$ cat config.mk
export PLATFORM = asap7
export DESIGN_NAME = word_byte_unpacker
export DESIGN_NICKNAME = d
export VERILOG_FILES = /design/src/rtl/word_byte_unpacker.sv
export SDC_FILE = /design/constraint.sdc
export NUM_CORES = 1
export LEC_CHECK = 0
export BUFFER_PORTS_ARGS = -buffer_cell BUFx4_ASAP7_75t_R
export CORE_ASPECT_RATIO = 0.9
export CORE_MARGIN = 1.2
export CORE_UTILIZATION = 56
export CORNER = BC
export DETAILED_ROUTE_END_ITERATION = 12
export HOLD_SLACK_MARGIN = 12.0
export PLACE_DENSITY = 0.82
export SETUP_SLACK_MARGIN = 15.0
export SYNTH_ARGS = -nofsm -noshare
export SYNTH_HDL_FRONTEND = slang
export SYNTH_SLANG_ARGS = --single-unit
$ cat constraint.sdc
# times in ps, capacitances in fF
create_clock -name clk -period 200 [get_ports clk]
set_input_delay 20 -clock clk [delete_from_list [all_inputs] [get_ports clk]]
set_output_delay 20 -clock clk [all_outputs]
set_load 3 [all_outputs]
$ cat src/rtl/word_byte_unpacker.sv
// Streaming word-to-byte serializer: accepts one DATA_W-bit word on a valid/ready
// slave port and emits 1..NB of its bytes, MSB-first or LSB-first, one per cycle.
module word_byte_unpacker #(
    parameter int unsigned DATA_W = 32,
    parameter int unsigned CNT_W  = 16,
    localparam int unsigned NB    = DATA_W / 8,
    localparam int unsigned SEL_W = (NB > 1) ? $clog2(NB) : 1
) (
    input  logic              clk,
    input  logic              rst,
    input  logic              s_valid,
    output logic              s_ready,
    input  logic [DATA_W-1:0] s_data,
    input  logic              s_lsb_first,
    input  logic [SEL_W-1:0]  s_nbytes,
    output logic              m_valid,
    input  logic              m_ready,
    output logic [7:0]        m_data,
    output logic              m_last,
    output logic              busy,
    output logic [CNT_W-1:0]  word_cnt
);

    typedef enum logic {
        IDLE = 1'b0,
        SEND = 1'b1
    } state_t;

    state_t              state_q, state_d;
    logic [DATA_W-1:0]   shift_q, shift_d;
    logic [SEL_W-1:0]    remain_q, remain_d;
    logic [CNT_W-1:0]    cnt_q, cnt_d;
    logic [DATA_W-1:0]   s_data_rev;
    logic                accept;
    logic                xfer;

    // Output slot is always shift_q[7:0]; MSB-first words are stored byte-reversed
    // so both orders drain with the same right shift.
    assign m_valid  = (state_q == SEND);
    assign m_last   = m_valid && (remain_q == '0);
    assign m_data   = shift_q[7:0];
    assign busy     = (state_q == SEND);
    assign word_cnt = cnt_q;
    assign s_ready  = (state_q == IDLE) || (m_last && m_ready);
    assign accept   = s_valid && s_ready;
    assign xfer     = m_valid && m_ready;

    // Byte-reverse the incoming word for MSB-first emission.
    always_comb begin
        s_data_rev = '0;
        for (int i = 0; i < int'(NB); i++) begin
            s_data_rev[i*8 +: 8] = s_data[(int'(NB) - 1 - i)*8 +: 8];
        end
    end

    // Next-state: drain on transfer, load a new word on accept (accept wins).
    always_comb begin
        state_d  = state_q;
        shift_d  = shift_q;
        remain_d = remain_q;
        cnt_d    = cnt_q;
        if (xfer) begin
            shift_d  = shift_q >> 8;
            remain_d = remain_q - SEL_W'(1);
            if (m_last) begin
                cnt_d   = cnt_q + CNT_W'(1);
                state_d = IDLE;
            end
        end
        if (accept) begin
            shift_d  = s_lsb_first ? s_data : s_data_rev;
            remain_d = s_nbytes;
            state_d  = SEND;
        end
    end

    // State and datapath registers with synchronous reset.
    always_ff @(posedge clk) begin
        if (rst) begin
            state_q  <= IDLE;
            shift_q  <= '0;
            remain_q <= '0;
            cnt_q    <= '0;
        end else begin
            state_q  <= state_d;
            shift_q  <= shift_d;
            remain_q <= remain_d;
            cnt_q    <= cnt_d;
        end
    end

endmodule

# Yosys cells after proc, flatten, opt, wreduce, memory -nomap -nowiden
# Cells that the tools add are included.
# Widths: inputs -> output; s select.
[totals] rom_bits=0 register_bits=51 wordCells=25 output_inout_bits=28 mem_count=0 latch_bits=0 ram_bits=0
[classes] bitwise_logic=1 n_reduce_logical=10 shifts=0 div=0 n_mul=0 n_addsub=2 n_eq_ne=0 order_cmp=0 n_mux=8
[ops] operator="$mux 32" count=3
[ops] operator="$add 16x1->16 const B" count=1
[ops] operator="$logic_and 1x1->1" count=4
[ops] operator="$mux 2" count=2
[ops] operator="$reduce_and 2->1" count=2
[ops] operator="$reduce_bool 2->1" count=2
[ops] operator="$mux 1" count=3
[ops] operator="$logic_not 2->1" count=1
[ops] operator="$sub 2x1->2 const B" count=1
[ops] operator="$logic_or 1x1->1" count=1
[ops] operator="$not 1->1" count=1

# Logic depth before layout (Yosys ltp)
# Gate-level depths: netlist of run 1.
[logic_depth] word_depth=7 depth_mapped=7

# Least setup slack after synthesis of run 1
# Ideal clock, no wire load.
[synth_path] kind="reg-to-reg" from="reg cnt_q[1] (netlist: word_cnt[1])" to="reg cnt_q[7] (netlist: word_cnt[7])" arrival_time_ps=177.9 stages_incl_launch_ff=7 path_slack_ps=7.2 cell_sequence="DFFHQNx1 > OR3x1 > OR4x1 > BUFx6f > OR5x1 > XNOR2x1 > AND2x4"
[synth_via] elab_chain_len=1
[synth_rtl] element="from (decl)" line="32" text="logic [CNT_W-1:0] cnt_q, cnt_d;"
[synth_rtl] element="from (signal assigned)" line="88" text="cnt_q <= cnt_d;"
[synth_rtl] element="$add 16x1->16" line="66" text="cnt_d = cnt_q + CNT_W'(1);"
# No other way between the ends.
# A chain may end at the register's enable or synchronous reset.

# Final worst setup path of run 1
[layout_path] from="reg state_q (netlist: busy)" to="reg shift_q[15]"
[layout_via] elab_chain_len=5
[layout_rtl] element="from (decl)" line="29" text="state_t state_q, state_d;"
[layout_rtl] element="from (signal assigned)" line="85" text="state_q <= state_d;"
[layout_rtl] element="$logic_and 1x1->1" line="40" text="assign m_last = m_valid && (remain_q == '0);"
[layout_rtl] element="$logic_and 1x1->1" line="44" text="assign s_ready = (state_q == IDLE) || (m_last && m_ready);"
[layout_rtl] element="$logic_or 1x1->1" line="44"
[layout_rtl] element="$logic_and 1x1->1" line="45" text="assign accept = s_valid && s_ready;"
[layout_rtl] element="$mux 32 or $reduce_bool 2->1 (tied branches)"
[layout_rtl] element="to (signal assigned)" line="86" text="shift_q <= shift_d;"
[layout_rtl] element="to (decl)" line="30" text="logic [DATA_W-1:0] shift_q, shift_d;"
# Parallel ways exist; a longest one is shown, timed or not.

==> metrics.md, run 1 <==
| Metric | Value |
|---|---|
| Warnings from Yosys | 1 |
| Final Slew Violations | 0 |
| Count of pins on the block boundary | 67 |
| Detailed router's first-iteration violation count | 125 |
| Global-route usage over all layers | 8.37% |
| Placer's final routability congestion estimate | 0.555 |
| Pwr/cell area | 16800 nW/µm² |
| Synth area leaders | DFFHQNx1_ASAP7_75t_R (34%), AO21x1_ASAP7_75t_R (10%), NAND2x1_ASAP7_75t_R (6.5%) |
| Accumulated negative setup slack | 0 ps |
| Post-Synthesis Net Count | 406 |
| Result of the run | complete, no violations |
| Hold violation total from the final report | 0 |
| Top FF cell, synth | DFFHQNx1_ASAP7_75t_R |
| First-pass DRT Iterations | 4 |
| Worst-case setup slack after placement | 3.51 ps |
| Initial Utilization | 58.2% |
| Setup ws final | 13.3 ps |
| Number of antenna repair diodes | 0 |
| Hold Path Class | input pin to flip-flop |
| Critical setup path kind | flip-flop to flip-flop |
| Post-Route WL | 834 µm |
| Max H-tree Level | 2 |
| Pwr Total | 882 µW |
| Element type at the critical path start | flip-flop |
| Die Area | 125 µm² |
| Count of state elements after synthesis | 51 |
| Synth cell count leaders | AO21x1_ASAP7_75t_R (51), DFFHQNx1_ASAP7_75t_R (51), INVx1_ASAP7_75t_R (43) |
| Placement Rows | 30 |
| Number of nets at the end of the flow | 470 |
| Syn Inst Count | 367 |
| TritonCTS clock tree | done |
| Number of violations of the max-capacitance limit | 0 |
| CTS clk-pin slew, worst paths | 34 ps |
| Asr flop ratio synth | 0% |
| Compound-Gate Fraction of Synth Area | 30.1% |
| Vias in the first global route | 3103 |
| Clock root buffer master | BUFx2_ASAP7_75t_R |
| Number of buffers inserted during clock tree synthesis | 5 |
| Netlist area before placement | 43.3 µm² |
| ANT nets after route | 0 |
| Maximum number of pins on one net before global-route repair | 34 |
| First-pass GRT wire length | 1380 µm |
| Final-layout worst hold slack | 16.3 ps |
| Die X | 11.7 µm |
| Setup repair after global routing missed its margin | true |
| Cell taking the most area after synthesis | DFFHQNx1_ASAP7_75t_R |
| Clock latency of the later-clocked register in the worst-skew pair | 42 ps |
| Finish-stage setup viols | 0 |
| Leakage component of the power | 0.0332 µW |
| Maximum clock skew at final layout | 4.70 ps |
| Shortest period the worst path allows | 187 ps |
| Half-perimeter wire length after placement | 613 µm |
| Largest family of logic cells by synthesized area | compound AO/OA/AOI/OAI gates |
| Peak supply drop | 0.00650 V |
| Synthesized-area fraction occupied by adder cells | 0% |
| Maximum clock insertion buffer count | 2 |
| Placeable Area | 74.4 µm² |
| Simple-gate share of the synthesized area | 22.6% |
| Total overflow reported by the global router | 0 |
| Worst relative slew slack | 72.7% |
| Synthesized area per cell | 0.118 µm² |
| Average wire per cell in the routed design | 1.70 µm |
| DRC Markers | 0 |
| Total number of clock tree sinks | 51 |
| Period Utilization, post-route | 93.3% |
| Count of vias placed by the detailed router | 3202 |
| Required time of the critical path | 230 ps |
| Quantity of I/O buffers inserted on ports | 66 |
| Post-synthesis share of cell area spent on xor and xnor gates | 1.95% |
| Upper clock frequency limit | 5360 MHz |
| Vert. Die Dim | 10.7 µm |
| Fraction of synthesized cell area taken by the top area cell type | 34.3% |
| Worst EP arrival | 217 ps |
| Portion of the post-synthesis area used by sequential elements | 34.3% |
| Avg Vias per Cell | 6.51 |
| Transition at the pin with the smallest max-transition slack | 87.4 ps |
| Fraction of final layout cells with drive strength greater than 1 | 37.7% |
| Peak fanout along the critical path | 33 |
| Area overhead of the layout relative to synthesis | 21.2% |
| Library cells used by synthesis | 29 |
| Kind of end point of the critical path | flip-flop |
[worst max-delay path: stages, from the launching register on]
cell	delay, ps
DFFHQNx2_ASAP7_75t_R	57
AO31x2_ASAP7_75t_R	28
NAND2x1_ASAP7_75t_R	9
BUFx10_ASAP7_75t_R	21
AO221x1_ASAP7_75t_R	27
OA21x2_ASAP7_75t_R	14
NOR2x1_ASAP7_75t_R	7
[final timing paths]
kind / start / end / slack (ps) / cells past startpoint
worst max-delay path: busy / shift_q[15] / 13 / 6
worst min-delay path: s_nbytes[1] / remain_q[1] / 16 / 3
worst max register to register: busy / shift_q[15] / 13 / 6
worst min register to register: shift_q[15] / shift_q[7] / 46 / 2
[cell usage in the layout (no fill, tap or decap), drive strengths merged]
cell type / instances
BUF: 100
AO21: 51
DFFHQN: 51
INV: 45
NAND2: 32
NOR2: 26
OA21: 20
AOI21: 19
AND2: 14
AND3: 12
OR2: 10
OA211: 9
OR3: 8
OAI22: 8
AO221: 8
OAI21: 6
XNOR2: 5
OR4: 4
OR5: 3
AO31: 1
[logic make-up after synthesis]
logic type      Yosys count
buf+inv                  80
flops                    51
xor+xnor                  5
simple gates            109
compound gates          122
[per-layer routing]
metal  wire length [µm]  vias to the layer above  GRT usage [%]
M7                    0                        -              0
M6                    0                        0              0
M5                   37                        0           2.69
M4                   90                       35           2.99
M3                  372                      201           15.6
M2                  333                     1631           19.6
M1                    -                     1335              -
[power by group]
| part | internal, µW | leakage [µW] | switching [µW] |
|---|---|---|---|
| registers | 414 | 0.00842 | 12.1 |
| logic | 128 | 0.0242 | 119 |
| clock network | 83.4 | 0.000582 | 126 |
[per-stage QoR]
stage | cells | area, µm² | utilization, %
3_5_place_dp | 475 | 50.7 | 68.2
2_1_floorplan | 367 | 43.3 | -
6_report | 492 | 52.5 | 70.6
3_3_place_gp | 475 | 50.7 | 68.2
5_1_grt | 492 | 52.5 | 70.6
4_1_cts | 491 | 52.3 | 70.4
[sequential cells by signal, indices dropped and copies added, names as in the netlist]
signal	count
busy	1
shift_q	32
word_cnt	16
remain_q	2
[cell type report]
cell class | count | area [µm²]
multi-input cells | 236 | 23.7
clock inverters | 1 | 0.0729
repair buffers | 93 | 9.43
inverters | 44 | 1.94
well taps | 60 | 1.75
clock buffers | 7 | 0.714
fillers | 397 | 21.9
flip-flops and latches | 51 | 14.9
[timing repair]
action / 4_1_cts / 5_1_grt
cloned: 0 / 0
setup endpoints to repair: 11 / 6
hold endpoints to repair: 2 / 0
setup buffers: 6 / 1
resized for setup: 4 / 2
hold buffers: 2 / 0
pin swaps: 2 / 5
(Power assumes the default switching activity.)
==> inputs of run 2 (changes only) <==
Settings changed: ABC_AREA set to 1, CORE_UTILIZATION 56 to 57.
==> run 2 against run 1 <==
Against the previous run: critical path depth is the same; maximum frequency shrank 3.5%; worst setup slack lost 6.8 ps; die area grew 13%; sequential power grew 2%; worst hold slack lost 0.88 ps; cell area grew 22%; register-to-register slack lost 4 ps; largest power group unchanged; highest routed layer unchanged.
==> metrics.md, run 2 <==
| Metric | Value |
|---|---|
| Result of the run | complete, no violations |
| Kind of end point of the critical path | primary output |
| Quantity of I/O buffers inserted on ports | 66 (unchanged) |
| Worst EP arrival | 173 ps (-43 ps) |
| Clock root buffer master | BUFx2_ASAP7_75t_R |
| Top-count cell post-synth | AOI21x1_ASAP7_75t_R |
| Max H-tree Level | 2 (unchanged) |
| Hold violation total from the final report | 0 (unchanged) |
| Reg-to-reg startpoint | remain_q[0] |
| Finish-stage setup viols | 0 (unchanged) |
| Transition at the pin with the smallest max-transition slack | 64.1 ps (-23.4 ps) |
| Total number of clock tree sinks | 51 (unchanged) |
| Vert. Die Dim | 11.4 µm (+6.1%) |
| Synthesized area per cell | 0.119 µm² (+0.66%) |
| Asr flop ratio synth | 0% (unchanged) |
| Count of pins on the block boundary | 67 (unchanged) |
| Launch point of the critical path | remain_q[0] |
| Amount of wire on M3 after detailed routing | 513 µm (+38%) |
| Critical setup path kind | flip-flop to primary output |
| Largest family of logic cells by synthesized area | compound AO/OA/AOI/OAI gates |
| Global-route usage over all layers | 9.18% (+0.82 points) |
| Required time of the critical path | 180 ps (-50 ps) |
| Count of vias placed by the detailed router | 3959 (+24%) |
| Final Slew Violations | 0 (unchanged) |
| Avg Vias per Cell | 6.69 (+2.8%) |
| Count of state elements after synthesis | 51 (unchanged) |
| Number of antenna repair diodes | 0 (unchanged) |
| Post-Synthesis Net Count | 471 (+16%) |
| Upper clock frequency limit | 5170 MHz (-3.5%) |
| Worst relative slew slack | 80.0% (+7.3 points) |
| Register containing the most flip-flops in the final layout | shift_q |
| Leading cell type in the layout, fill and taps excluded | BUFx4_ASAP7_75t_R |
| Filler-free cell count of the finished design | 592 (+20%) |
| Pwr/cell area | 15200 nW/µm² (-9.8%) |
| Synth cell count leaders | AOI21x1_ASAP7_75t_R (59), INVx1_ASAP7_75t_R (58), DFFHQNx1_ASAP7_75t_R (51) |
| Number of flip-flops in the largest register | 32 (unchanged) |
| Post-synthesis share of cell area spent on xor and xnor gates | 0% (-2.0 points) |
| Placeable Area | 85.8 µm² (+15%) |
| Shortest period the worst path allows | 193 ps (+6.76 ps) |
| Accumulated negative setup slack | 0 ps (unchanged) |
| Element type at the critical path start | flip-flop |
| Cell taking the most area after synthesis | DFFHQNx1_ASAP7_75t_R |
| Number of placed cells counting well taps | 536 (+13%) |
| Number of buffers inserted during clock tree synthesis | 5 (unchanged) |
| Setup repair after global routing missed its margin | true |
| Area of all sequential standard cells | 14.9 µm² (about the same) |
| Synth area leaders | DFFHQNx1_ASAP7_75t_R (29%), AOI21x1_ASAP7_75t_R (13%), NAND3x1_ASAP7_75t_R (8.1%) |
| Detailed router's first-iteration violation count | 87 (-30%) |
| Layout filler cell count | 406 (+2.3%) |
| Total overflow reported by the global router | 0 (unchanged) |
| Netlist area before placement | 51.3 µm² (+18%) |
| Maximum clock insertion buffer count | 2 (unchanged) |
| Hold Path Class | input pin to flip-flop |
| M2 wire length | 433 µm (+30%) |
| Maximum clock skew at final layout | 5.44 ps (+0.733 ps) |
| Fraction of synthesized cell area taken by the top area cell type | 29.0% (-5.4 points) |
| Syn Inst Count | 432 (+18%) |
| Number of nets at the end of the flow | 566 (+20%) |
| First-pass DRT Iterations | 2 (-2) |
| Peak supply drop | 0.00629 V (-3.1%) |
| Number of violations of the max-capacitance limit | 0 (unchanged) |
| Half-perimeter wire length after placement | 747 µm (+22%) |
| Non-Filler Cell Area, Final | 64.1 µm² (+22%) |
| DRC Markers | 0 (unchanged) |
| Total length of routed M4 wires | 136 µm (+51%) |
| Placed Area | 57.9 µm² (+14%) |
| Placement Rows | 32 (+6.7%) |
| Library cells used by synthesis | 26 (-10%) |
| Period Utilization, post-route | 96.7% (+3.4 points) |
| TritonCTS clock tree | done |
| CTS clk-pin slew, worst paths | 38 ps (+4 ps) |
| Most frequent cells in the layout | BUFx4_ASAP7_75t_R (64), AOI21x1_ASAP7_75t_R (59), INVx1_ASAP7_75t_R (58), DFFHQNx1_ASAP7_75t_R (50), AND2x2_ASAP7_75t_R (44) |
| Leakage component of the power | 0.0393 µW (+19%) |
| Peak fanout along the critical path | 2 (-94%) |
| Synthesized-area fraction occupied by adder cells | 0% (unchanged) |
| Portion of the post-synthesis area used by sequential elements | 29.0% (-5.4 points) |
| Simple-gate share of the synthesized area | 28.8% (+6.2 points) |
| Die X | 12.4 µm (+6.3%) |
| Min-delay src | s_nbytes[0] |
| Placer's final routability congestion estimate | 0.560 (+0.92%) |
| First-pass GRT wire length | 1730 µm (+25%) |
| Area occupied by multi-input gates | 31.2 µm² (+32%) |
| ANT nets after route | 0 (unchanged) |
| Warnings from Yosys | 1 (unchanged) |
| Area overhead of the layout relative to synthesis | 25.0% |
| Average wire per cell in the routed design | 1.89 µm (+12%) |
| Initial Utilization | 59.8% (+1.5 points) |
| Clock latency of the later-clocked register in the worst-skew pair | 46 ps (+4 ps) |
| Vias in the first global route | 3652 (+18%) |
| Fraction of final layout cells with drive strength greater than 1 | 39.8% (+2.0 points) |
| Compound-Gate Fraction of Synth Area | 30.5% (+0.36 points) |
| Maximum number of pins on one net before global-route repair | 34 (unchanged) |
| Top FF cell, synth | DFFHQNx1_ASAP7_75t_R |
| Die Area | 141 µm² (+13%) |
| Post-Route WL | 1120 µm (+34%) |
[run 2: path summary, 6_finish.rpt]
| kind | endpoint | slack, ps | cells after the start |
|---|---|---|---|
| hold / removal | remain_q[0] | 15 | 6 |
| setup / recovery | s_ready | 7 | 6 |
| hold reg to reg | shift_q[16] | 44 | 3 |
| setup reg to reg | shift_q[26] | 9 | 8 |
[run 2: timing repair]
action | in CTS | in global routing
gates resized for setup | 9 | 19
endpoints found under the hold margin | 31 | 0
cloned | 4 | 0
hold buffers | 29 | 0
endpoints found under the setup margin | 35 | 38
pin swaps | 5 | 11
setup buffers | 9 | 6
[run 2: power breakdown]
| group | internal [µW] | switching, µW | leakage (µW) |
|---|---|---|---|
| registers | 418 | 15.5 | 0.00832 |
| logic | 157 | 183 | 0.0305 |
| clock network | 51.5 | 148 | 0.000496 |
| total | 626 | 347 | 0.0393 |
[run 2: cell families (layout without fill, tap and decap cells)]
kind of cell / after synthesis / count (layout)
compound gates: 142 / 142
simple gates: 140 / 140
buf+inv: 99 / 195
flops: 51 / 51
[run 2: critical path: stages, from the launching register on]
cell and delay, ps:
DFFHQNx1_ASAP7_75t_R 53, NAND2x2_ASAP7_75t_R 16, INVx3_ASAP7_75t_R 8, NAND2x2_ASAP7_75t_R 10, NAND2x2_ASAP7_75t_R 11, BUFx12f_ASAP7_75t_R 15, BUFx6f_ASAP7_75t_R 12
[run 2: area by class of cell]
| type | instances | area share (%) |
|---|---|---|
| Timing Repair Buffer | 121 | 18.8 |
| Inverter | 63 | 4.59 |
| Timing Repair inverter | 3 | 0.409 |
| Clock inverter | 3 | 0.864 |
| Tap cell | 64 | 2.91 |
| Clock buffer | 5 | 0.568 |
| Sequential cell | 51 | 23.2 |
| Multi-Input combinational cell | 282 | 48.7 |
[run 2: per-stage QoR]
step	utilization, %	power (µW)	worst slack [ps]	hold WS [ps]
final	74.7	973	6.58	15.4
after global routing	74.7	999	-0.0295	14.1
after CTS	72.9	951	9.10	14.9
after detailed placement	67.5	734	5.33	43.3
after global placement	67.5	731	8.24	43.4
after floorplan	-	679	15.8	24.1
[run 2: layer usage]
layer  global-route usage, %  share of wire [%]
M6                         0                  0
M2                      22.9                 39
M5                      2.72                3.1
M3                      16.4                 46
M7                         0                  0
M4                      2.98                 12
